--- src/rtl/sram_ctrl_if.sv ---
// Request/response port of the async-SRAM controller.
// The master issues valid/ready requests; responses are single-cycle pulses.
interface sram_ctrl_if #(
  parameter int ADDR_W = 16,
  parameter int DATA_W = 16
);
  logic              req_valid;
  logic              req_ready;
  logic              req_we;
  logic [ADDR_W-1:0] req_addr;
  logic [DATA_W-1:0] req_wdata;
  logic              rsp_valid;
  logic              rsp_we;
  logic [DATA_W-1:0] rsp_rdata;

  modport master (
    output req_valid, req_we,
    output req_addr, req_wdata,
    input  req_ready,
    input  rsp_valid, rsp_we, rsp_rdata
  );

  modport slave (
    input  req_valid, req_we,
    input  req_addr, req_wdata,
    output req_ready,
    output rsp_valid, rsp_we, rsp_rdata
  );
endinterface

--- src/rtl/sram_ctrl.sv ---
// Async-SRAM controller with read/write wait states
// and a read-to-write bus turnaround.
module sram_ctrl #(
  parameter int ADDR_W   = 16,
  parameter int DATA_W   = 16,
  parameter int RD_WAIT  = 2,
  parameter int WR_WAIT  = 2,
  parameter int TURN_CYC = 1
) (
  input  logic              clk,
  input  logic              rst_n,
  sram_ctrl_if.slave        bus,
  output logic [ADDR_W-1:0] sram_addr,
  output logic [DATA_W-1:0] sram_dq_o,
  input  logic [DATA_W-1:0] sram_dq_i,
  output logic              sram_dq_oe,
  output logic              sram_ce_n,
  output logic              sram_oe_n,
  output logic              sram_we_n
);

  localparam int MX1 =
    (RD_WAIT > WR_WAIT) ? RD_WAIT : WR_WAIT;
  localparam int MX =
    (MX1 > TURN_CYC) ? MX1 : TURN_CYC;
  localparam int CW = $clog2(MX + 1);

  localparam logic [CW-1:0] RD_LD =
    CW'(RD_WAIT - 1);
  localparam logic [CW-1:0] WR_LD =
    CW'(WR_WAIT - 1);
  localparam logic [CW-1:0] TURN_LD =
    CW'((TURN_CYC > 0) ? TURN_CYC - 1 : 0);

  typedef enum logic [2:0] {
    IDLE     = 3'd0,
    RD       = 3'd1,
    WR_SETUP = 3'd2,
    WR_PULSE = 3'd3,
    WR_HOLD  = 3'd4,
    TURN     = 3'd5
  } state_e;

  typedef struct packed {
    logic ce_n;
    logic oe_n;
    logic we_n;
    logic dq_oe;
    logic ready;
  } strb_t;

  localparam strb_t STRB_RST = '{
    ce_n: 1'b1, oe_n: 1'b1, we_n: 1'b1,
    dq_oe: 1'b0, ready: 1'b1
  };

  // Pad strobes are a pure function of the state,
  // registered alongside it.
  function automatic strb_t strb(
    input state_e s
  );
    strb_t r;
    r = '{
      ce_n: 1'b1, oe_n: 1'b1, we_n: 1'b1,
      dq_oe: 1'b0, ready: 1'b0
    };
    case (s)
      IDLE:     r.ready = 1'b1;
      RD: begin
        r.ce_n = 1'b0;
        r.oe_n = 1'b0;
      end
      WR_SETUP,
      WR_HOLD: begin
        r.ce_n  = 1'b0;
        r.dq_oe = 1'b1;
      end
      WR_PULSE: begin
        r.ce_n  = 1'b0;
        r.we_n  = 1'b0;
        r.dq_oe = 1'b1;
      end
      default: ;
    endcase
    return r;
  endfunction

  state_e            state;
  state_e            state_n;
  logic [CW-1:0]     cnt;
  logic [CW-1:0]     cnt_n;
  strb_t             str_q;
  logic [ADDR_W-1:0] addr_q;
  logic [DATA_W-1:0] wdata_q;
  logic [DATA_W-1:0] rdata_q;
  logic              acc;
  logic              rd_done;
  logic              wr_done;

  always_comb begin
    state_n = state;
    cnt_n   = cnt;
    acc     = 1'b0;
    rd_done = 1'b0;
    wr_done = 1'b0;
    case (state)
      IDLE: begin
        if (bus.req_valid) begin
          acc = 1'b1;
          if (bus.req_we) begin
            state_n = WR_SETUP;
          end else begin
            state_n = RD;
            cnt_n   = RD_LD;
          end
        end
      end
      RD: begin
        if (cnt == '0) begin
          rd_done = 1'b1;
          if (TURN_CYC > 0) begin
            state_n = TURN;
            cnt_n   = TURN_LD;
          end else begin
            state_n = IDLE;
          end
        end else begin
          cnt_n = cnt - 1'b1;
        end
      end
      TURN: begin
        if (cnt == '0) state_n = IDLE;
        else           cnt_n = cnt - 1'b1;
      end
      WR_SETUP: begin
        state_n = WR_PULSE;
        cnt_n   = WR_LD;
      end
      WR_PULSE: begin
        if (cnt == '0) begin
          state_n = WR_HOLD;
          wr_done = 1'b1;
        end else begin
          cnt_n = cnt - 1'b1;
        end
      end
      WR_HOLD: state_n = IDLE;
      default: begin
        state_n = IDLE;
        cnt_n   = '0;
      end
    endcase
  end

  always_ff @(posedge clk or negedge rst_n) begin
    if (!rst_n) begin
      state         <= IDLE;
      cnt           <= '0;
      str_q         <= STRB_RST;
      addr_q        <= '0;
      wdata_q       <= '0;
      rdata_q       <= '0;
      bus.rsp_valid <= 1'b0;
      bus.rsp_we    <= 1'b0;
    end else begin
      state         <= state_n;
      cnt           <= cnt_n;
      str_q         <= strb(state_n);
      bus.rsp_valid <= rd_done | wr_done;
      if (acc) begin
        addr_q  <= bus.req_addr;
        wdata_q <= bus.req_wdata;
      end
      if (rd_done) begin
        rdata_q    <= sram_dq_i;
        bus.rsp_we <= 1'b0;
      end
      if (wr_done) bus.rsp_we <= 1'b1;
    end
  end

  assign bus.req_ready = str_q.ready;
  assign bus.rsp_rdata = rdata_q;
  assign sram_addr     = addr_q;
  assign sram_dq_o     = wdata_q;
  assign sram_dq_oe    = str_q.dq_oe;
  assign sram_ce_n     = str_q.ce_n;
  assign sram_oe_n     = str_q.oe_n;
  assign sram_we_n     = str_q.we_n;

endmodule

--- src/flat_wrapper.sv ---
// flat-port wrapper written by rule: the top's interface ports become plain ports
module sram_ctrl_flat 
#(
  parameter int ADDR_W   = 16,
  parameter int DATA_W   = 16,
  parameter int RD_WAIT  = 2,
  parameter int WR_WAIT  = 2,
  parameter int TURN_CYC = 1
)
  (clk, rst_n, sram_addr, sram_dq_o, sram_dq_i, sram_dq_oe, sram_ce_n, sram_oe_n, sram_we_n, bus_req_valid, bus_req_we, bus_req_addr, bus_req_wdata, bus_req_ready, bus_rsp_valid, bus_rsp_we, bus_rsp_rdata);
  sram_ctrl_if #(.ADDR_W(ADDR_W), .DATA_W(DATA_W)) bus_i ();
  input  logic clk;
  input  logic rst_n;
  output logic [ADDR_W-1:0] sram_addr;
  output logic [DATA_W-1:0] sram_dq_o;
  input  logic [DATA_W-1:0] sram_dq_i;
  output logic sram_dq_oe;
  output logic sram_ce_n;
  output logic sram_oe_n;
  output logic sram_we_n;
  input wire logic [$bits(bus_i.req_valid)-1:0] bus_req_valid;
  input wire logic [$bits(bus_i.req_we)-1:0] bus_req_we;
  input wire logic [$bits(bus_i.req_addr)-1:0] bus_req_addr;
  input wire logic [$bits(bus_i.req_wdata)-1:0] bus_req_wdata;
  output wire logic [$bits(bus_i.req_ready)-1:0] bus_req_ready;
  output wire logic [$bits(bus_i.rsp_valid)-1:0] bus_rsp_valid;
  output wire logic [$bits(bus_i.rsp_we)-1:0] bus_rsp_we;
  output wire logic [$bits(bus_i.rsp_rdata)-1:0] bus_rsp_rdata;
  assign bus_i.req_valid = bus_req_valid;
  assign bus_i.req_we = bus_req_we;
  assign bus_i.req_addr = bus_req_addr;
  assign bus_i.req_wdata = bus_req_wdata;
  assign bus_req_ready = bus_i.req_ready;
  assign bus_rsp_valid = bus_i.rsp_valid;
  assign bus_rsp_we = bus_i.rsp_we;
  assign bus_rsp_rdata = bus_i.rsp_rdata;
  sram_ctrl #(.ADDR_W(ADDR_W), .DATA_W(DATA_W), .RD_WAIT(RD_WAIT), .WR_WAIT(WR_WAIT), .TURN_CYC(TURN_CYC)) u_core (.clk(clk), .rst_n(rst_n), .bus(bus_i), .sram_addr(sram_addr), .sram_dq_o(sram_dq_o), .sram_dq_i(sram_dq_i), .sram_dq_oe(sram_dq_oe), .sram_ce_n(sram_ce_n), .sram_oe_n(sram_oe_n), .sram_we_n(sram_we_n));
endmodule
--- config.mk ---
export PLATFORM = asap7
export DESIGN_NAME = sram_ctrl_flat
export DESIGN_NICKNAME = d
export VERILOG_FILES = /design/src/rtl/sram_ctrl_if.sv /design/src/rtl/sram_ctrl.sv /design/src/flat_wrapper.sv
export SDC_FILE = /design/constraint.sdc
export NUM_CORES = 1
export LEC_CHECK = 0
export BUFFER_PORTS_ARGS = -buffer_cell BUFx2_ASAP7_75t_R
export CORE_MARGIN = 1
export CORE_UTILIZATION = 55
export CORNER = TC
export DETAILED_ROUTE_END_ITERATION = 8
export PLACE_DENSITY = 0.87
export SYNTH_ARGS = -nofsm -noshare
export SYNTH_HDL_FRONTEND = slang
export SYNTH_SLANG_ARGS = --single-unit
--- constraint.sdc ---
# times in ps, capacitances in fF
create_clock -name clk -period 640 [get_ports clk]
set_clock_uncertainty 20 [all_clocks]
set_input_delay 160 -clock clk [delete_from_list [all_inputs] [get_ports clk]]
set_output_delay 160 -clock clk [all_outputs]
set_load 10 [all_outputs]
==> impl_results.md, run 1 <==
- Peak supply drop: 3.50 mV
- # resized after CTS: 0
- Final hold violations: 0
- Critical Path Start: u_core.state[0]$_DFF_PN0_
- Detailed-route via count: 2,926
- TNS Setup: 0 ps
- GP Congestion: 0.545
- CTS Buf Count: 9
- RR Startpoint: u_core.state[0]$_DFF_PN0_
- Sw frac: 51.1%
- Core area: 67.8 sq um
- Synth cell types: 23
- Max clock buf depth: 2
- Largest net degree at the start of global routing: 67
- Post-CTS Setup Bufs: 0
- Clock Power Share: 9.9%
- Area Growth Syn to Fin: 31.1%
- Total die area: 109 sq um
- Worst skew pair latency: 61 ps
- Initial DRC Count: 130
- Post-synthesis sequential area ratio: 58.1%
- Critical path class: reg2reg
- Row count: 30
- Post-DP HPWL: 583 um
- DRT Pass-1 Iters: 2
- Final Instance Area: 51.3 sq um
- Vias/cell: 5.94
- Sink Count: 60
- Vias in the first global route: 2,784
- Mapped Cells: 265
- Sw Pwr: 378 uW
- Hold Crit Class: reg2reg
- P_leak: 31.1 nW
- Slew HR: 27.6%
- Worst EP arrival: 433 ps
- Sequential share of power: 31.1%
- Outcome: complete, no violations
- Max_cap viols: 0
- Top-Level Pins: 107
- Logic pwr share: 59.1%
- Post-DR wirelength/cell: 1.58 um
- Critical path peak fanout: 66
- Nets: 480
- Post-Syn Area: 39.1 sq um
- Worst Setup End Kind: register
- Total Routing Usage GR: 8.89%
- Fin crit period: 399 ps
- FF+latch count, synth: 60
- CTS tree: built
- Ant. Diodes: 0
- Die Span Y: 10.4 um
- Reg2reg end: u_core.sram_dq_o[3]$_DFFE_PN0P_
- Placed instance area: 49.8 sq um
- Period utilization: 62.3%
- Final Max Tran Viols: 0
- YS warnings: 1
- Max Fclk: 2510 MHz
- CP Launch Type: register
- IO Port Bufs: 106
- First-pass GRT wire length: 1240 um
- Post-route ant nets: 0
- Die Width: 10.4 um
- Worst EP required: 674 ps
- Starting density of the core: 57.7%
- Global route total overflow: 0
- Drt total wl: 779 um
- Least-Margin Pin Slew: 232 ps
- Root Buffer: BUFx2
- H-tree depth: 3
- Setup violators final: 0
- # hold bufs at CTS: 0
- Crit path to: u_core.sram_dq_o[3]$_DFFE_PN0P_
- RSZ-0062 raised after global routing: no
- CTS clk-pin slew, worst paths: 30 ps
- Syn avg cell area: 0.148 sq um
- Int Pwr: 363 uW
- Internal reg-to-reg setup slack: 241 ps
- FF-to-FF path depth: 4
- DRC viols: 0
- Share of cells above drive strength 1: 34.9%
- PD cells: 14,400 nW/um^2
==> sequential cells by signal (all words and copies together) (netlist names) <==
register	count
u_core.state	3
u_core.bus.rsp_we	1
u_core.sram_ce_n	1
u_core.bus.rsp_rdata	16
u_core.cnt	2
u_core.sram_dq_oe	1
u_core.sram_addr	16
u_core.bus.req_ready	1
u_core.sram_we_n	1
u_core.sram_dq_o	16
u_core.bus.rsp_valid	1
u_core.sram_oe_n	1
==> through the flow <==
step	cells	power (mW)	hold WS, ps	utilization (%)	worst slack (ps)
2_1_floorplan	324	0.600	46.8	-	329
3_3_place_gp	477	0.666	49.6	73.5	243
3_5_place_dp	477	0.671	50.2	73.5	239
4_1_cts	493	0.742	48.8	75.7	262
5_1_grt	493	0.761	50.9	75.7	237
6_report	493	0.741	49.0	75.7	241
==> routing by layer <==
metal | global-route usage [%] | routed length [um]
M2 | 19.0 | 260
M3 | 16.1 | 360
M4 | 3.40 | 86
M7 | 0 | 0
M5 | 5.80 | 72
M6 | 0 | 0
==> worst max-delay path: stages (launching register included) <==
cell	delay, ps
DFFASRHQNx1	134
AND4x2	60
BUFx3	71
NOR2x1	32
AO21x1	29
==> power by group through the flow <==
stage	Sequential (mW)	Clock (mW)	Combinational [mW]
3_5_place_dp	0.234	0	0.438
2_1_floorplan	0.221	0	0.380
4_1_cts	0.230	0.0733	0.439
6_report	0.230	0.0732	0.438
3_3_place_gp	0.233	0	0.434
5_1_grt	0.233	0.0769	0.451
==> cells in the mapped netlist, drive strengths merged <==
library cell | n | area share [%]
OA211 | 2 | 0.60
DFFASRHQN | 60 | 58
AO22 | 1 | 0.34
INV | 61 | 6.8
OR4 | 17 | 4.4
BUF | 15 | 3.9
AND4 | 1 | 0.30
OAI21 | 2 | 0.60
AOI211 | 1 | 0.45
AOI21 | 1 | 0.30
TIEHI | 1 | 0.11
NOR2 | 33 | 7.4
OR3 | 4 | 0.89
AND3 | 4 | 0.89
OA222 | 1 | 0.45
NAND2 | 3 | 0.67
AND2 | 2 | 0.45
OA21 | 21 | 5.5
AO21 | 35 | 7.8
==> cell families after synthesis <==
logic type / after synthesis / share of synthesized area, %
buffers and inverters: 76 / 10.7
AOI/OAI and AO/OA: 64 / 16.0
and+or+nand+nor: 64 / 15.0
DFF: 60 / 58.1
other: 1 / 0.112
==> worst min-delay path by stage <==
| stage | startpoint | endpoint | cells after the start |
|---|---|---|---|
| 2_1_floorplan | u_core.cnt[1]$_DFFE_PN0P_ | u_core.cnt[1]$_DFFE_PN0P_ | 1 |
| 3_3_place_gp | u_core.cnt[1]$_DFFE_PN0P_ | u_core.cnt[1]$_DFFE_PN0P_ | 1 |
| 3_5_place_dp | u_core.cnt[1]$_DFFE_PN0P_ | u_core.cnt[1]$_DFFE_PN0P_ | 1 |
| 4_1_cts | u_core.cnt[1]$_DFFE_PN0P_ | u_core.cnt[1]$_DFFE_PN0P_ | 1 |
| 5_1_grt | u_core.cnt[1]$_DFFE_PN0P_ | u_core.cnt[1]$_DFFE_PN0P_ | 1 |
| 6_report | u_core.cnt[1]$_DFFE_PN0P_ | u_core.cnt[1]$_DFFE_PN0P_ | 1 |
==> cells in the final DEF (no fill, tap or decap), types with 2 or more instances in the layout <==
cell type and instances:
AND2x2 2, AND3x1 4, AO21x1 35, BUFx2 116, BUFx3 2, BUFx8 3, DFFASRHQNx1 60, INVx1 61
INVx3 2, NAND2x1 3, NOR2x1 33, OA211x2 2, OA21x2 21, OAI21x1 2, OR3x1 4, OR4x1 17
TIEHIx1 60
==> cell type report <==
| type | count | area [sq um] |
|---|---|---|
| sequential | 60 | 22.7 |
| tie | 60 | 2.62 |
| timing repair buffer | 108 | 7.90 |
| inverter | 61 | 2.67 |
| multi-input combinational | 128 | 12.1 |
| fill | 353 | 16.5 |
| clock inverter | 3 | 0.233 |
| clock buffer | 13 | 1.25 |
| tap | 60 | 1.75 |
(Power assumes the default switching activity.)
==> run 2, diff against run 1 <==
--- a/config.mk
+++ b/config.mk
@@ -5,12 +5,13 @@
 export SDC_FILE = /design/constraint.sdc
 export NUM_CORES = 1
 export LEC_CHECK = 0
+export ABC_AREA = 1
 export BUFFER_PORTS_ARGS = -buffer_cell BUFx2_ASAP7_75t_R
 export CORE_MARGIN = 1
-export CORE_UTILIZATION = 55
+export CORE_UTILIZATION = 47
 export CORNER = TC
 export DETAILED_ROUTE_END_ITERATION = 8
-export PLACE_DENSITY = 0.87
+export PLACE_DENSITY = 0.78
 export SYNTH_ARGS = -nofsm -noshare
 export SYNTH_HDL_FRONTEND = slang
 export SYNTH_SLANG_ARGS = --single-unit
==> constraint.sdc (replaced) <==
# times in ps, capacitances in fF
create_clock -name clk -period 340 [get_ports clk]
set_clock_uncertainty 20 [all_clocks]
set_input_delay 85 -clock clk [delete_from_list [all_inputs] [get_ports clk]]
set_output_delay 85 -clock clk [all_outputs]
set_load 10 [all_outputs]
==> impl_results.md, run 2 <==
- Commonest cells after routing, fill and taps aside: BUFx2, INVx1, DFFASRHQNx1, TIEHIx1, AO21x1
- Dominant synthesized flop cell: DFFASRHQNx1
- Global route total overflow: 0
- Root Buffer: BUFx2
- YS warnings: 1
- Top-Level Pins: 107
- Die Width: 11.4 um
- Post-DP HPWL: 623 um
- Period utilization: 91.8%
- Final hold violations: 0
- Worst Setup End Kind: register
- RSZ-0062 raised after global routing: no
- Hold Crit Class: in2reg
- Most frequent cell after synthesis: INVx1
- Synth cell types: 24
- Fin crit period: 312 ps
- Max_cap viols: 0
- CTS clk-pin slew, worst paths: 34 ps
- Final Max Tran Viols: 0
- Worst skew pair latency: 61 ps
- CTS tree: built
- Total Routing Usage GR: 8.02%
- Setup violators final: 0
- Slew HR: 60.1%
- PD cells: 26,400 nW/um^2
- Outcome: complete, no violations
- Vias/cell: 5.62
- Area Growth Syn to Fin: 31.4%
- Total die area: 129 sq um
- Core area: 85.3 sq um
- Worst EP arrival: 335 ps
- Vias in the first global route: 2,873
- Max clock buf depth: 2
- GP Congestion: 0.524
- Synth top area share: 55.3%
- First-pass GRT wire length: 1300 um
- Drt total wl: 812 um
- FF+latch count, synth: 60
- Mapped Cells: 285
- Post-CTS Setup Bufs: 0
- Max Fclk: 3200 MHz
- Largest net degree at the start of global routing: 65
- Nets: 505
- Post-synth ARST share: 100%
- Critical path peak fanout: 64
- Post-DR wirelength/cell: 1.54 um
- Critical path class: reg2reg
- # hold bufs at CTS: 0
- Starting density of the core: 48.3%
- Final Non-Filler Cells: 526
- IO Port Bufs: 106
- Post-Syn Area: 41.2 sq um
- Peak supply drop: 7.92 mV
- CP Launch Type: register
- Post-route ant nets: 0
- Post-synthesis sequential area ratio: 55.3%
- DRT Pass-1 Iters: 3
- Sink Count: 60
- H-tree depth: 3
- Initial DRC Count: 117
- Biggest area consumer among synthesized cells: DFFASRHQNx1
- Syn avg cell area: 0.144 sq um
- Top post-synthesis cells by count: INVx1, DFFASRHQNx1, AO21x1, NOR2x1, AND3x1
- Top post-synthesis cells by area: DFFASRHQNx1, AO21x1, NOR2x1
- Dpl cells: 510
- # resized after CTS: 0
- DRC viols: 0
- Detailed-route via count: 2,954
- TNS Setup: 0 ps
- P_leak: 33.3 nW
- Row count: 34
- Worst EP required: 363 ps
- Commonest non-fill, non-tap cell in the layout: BUFx2
- Ant. Diodes: 0
- CTS Buf Count: 9
- Least-Margin Pin Slew: 128 ps
- Die Span Y: 11.4 um
- Share of cells above drive strength 1: 31.9%
==> run 2: changes by cell type in the layout (fill, tap and decap cells not counted), moves of 5 or more <==
cell     change
OA21x2      -19
OR4x1       -17
AO21x1      +16
AND3x1      +14
NAND2x2      +7
AOI21x1      +5
NOR2x1       +5
==> run 2: power by group <==
part / leakage [nW] / internal, mW / total, mW / switching (mW)
registers: 10.2 / 0.346 / 0.415 / 0.0682
clock network: 2.00 / 0.0780 / 0.154 / 0.0761
logic: 21.1 / 0.256 / 0.860 / 0.604
==> run 2: cells by family (layout without fill, tap and decap cells) <==
family / count (synthesis) / count (layout) / share of synthesized area (%)
AOI/OAI and AO/OA: 63 / 63 / 14.2
buffers and inverters: 83 / 197 / 11.8
DFF: 60 / 60 / 55.3
other: 1 / 60 / 0.106
and+or+nand+nor: 78 / 78 / 18.7
==> run 2: final cells by class <==
type                       count  area, sq um
clock buffer                  14         1.52
clock inverter                 2        0.146
fill                         454         31.2
inverter                      70         3.27
multi-input combinational    141         13.5
sequential                    60         22.7
tap                           68         1.98
tie                           60         2.62
timing repair buffer         111         8.28
==> run 2: routing by layer <==
layer	vias to the layer above	global-route usage [%]	wire length, um	part of all wire (%)
M7	-	0	0	0
M6	0	0	0	0
M5	0	4.24	57	7.0
M4	64	3.55	103	13
M3	208	14.9	371	46
M2	1548	17.1	279	34
M1	1134	-	-	-
==> run 2: per-stage QoR <==
stage	instance area (sq um)	utilization [%]	power, mW	worst slack, ps	hold WS, ps
detailed placement	52.4	61.5	1.29	43.8	47.7
floorplan	43.7	-	1.16	82.7	38.3
global placement	52.4	61.5	1.28	49.6	46.1
CTS	54.1	63.4	1.44	40.1	15.5
finish	54.1	63.4	1.43	27.7	16.7
global route	54.1	63.4	1.48	18.6	10.1
==> run 2: worst max-delay path, cell delays in order (launching register included) <==
cell,delay (ps)
DFFASRHQNx1,108
NAND2x2,33
NOR2x1,24
BUFx6f,43
NOR2x1,21
AO21x1,21
==> run 2: worst paths after layout <==
kind	depth (start not counted)	start	slack, ps	end
min reg2reg	1	u_core.cnt[1]$_DFFE_PN0P_	46	u_core.cnt[1]$_DFFE_PN0P_
min	2	bus_req_wdata[2]	17	u_core.sram_dq_o[2]$_DFFE_PN0P_
max reg2reg	5	u_core.state[0]$_DFF_PN0_	28	u_core.sram_dq_o[6]$_DFFE_PN0P_
max in group asynchronous	2	rst_n	193	u_core.sram_addr[1]$_DFFE_PN0P_
min in group asynchronous	1	rst_n	20	u_core.cnt[0]$_DFFE_PN0P_
max	5	u_core.state[0]$_DFF_PN0_	28	u_core.sram_dq_o[6]$_DFFE_PN0P_
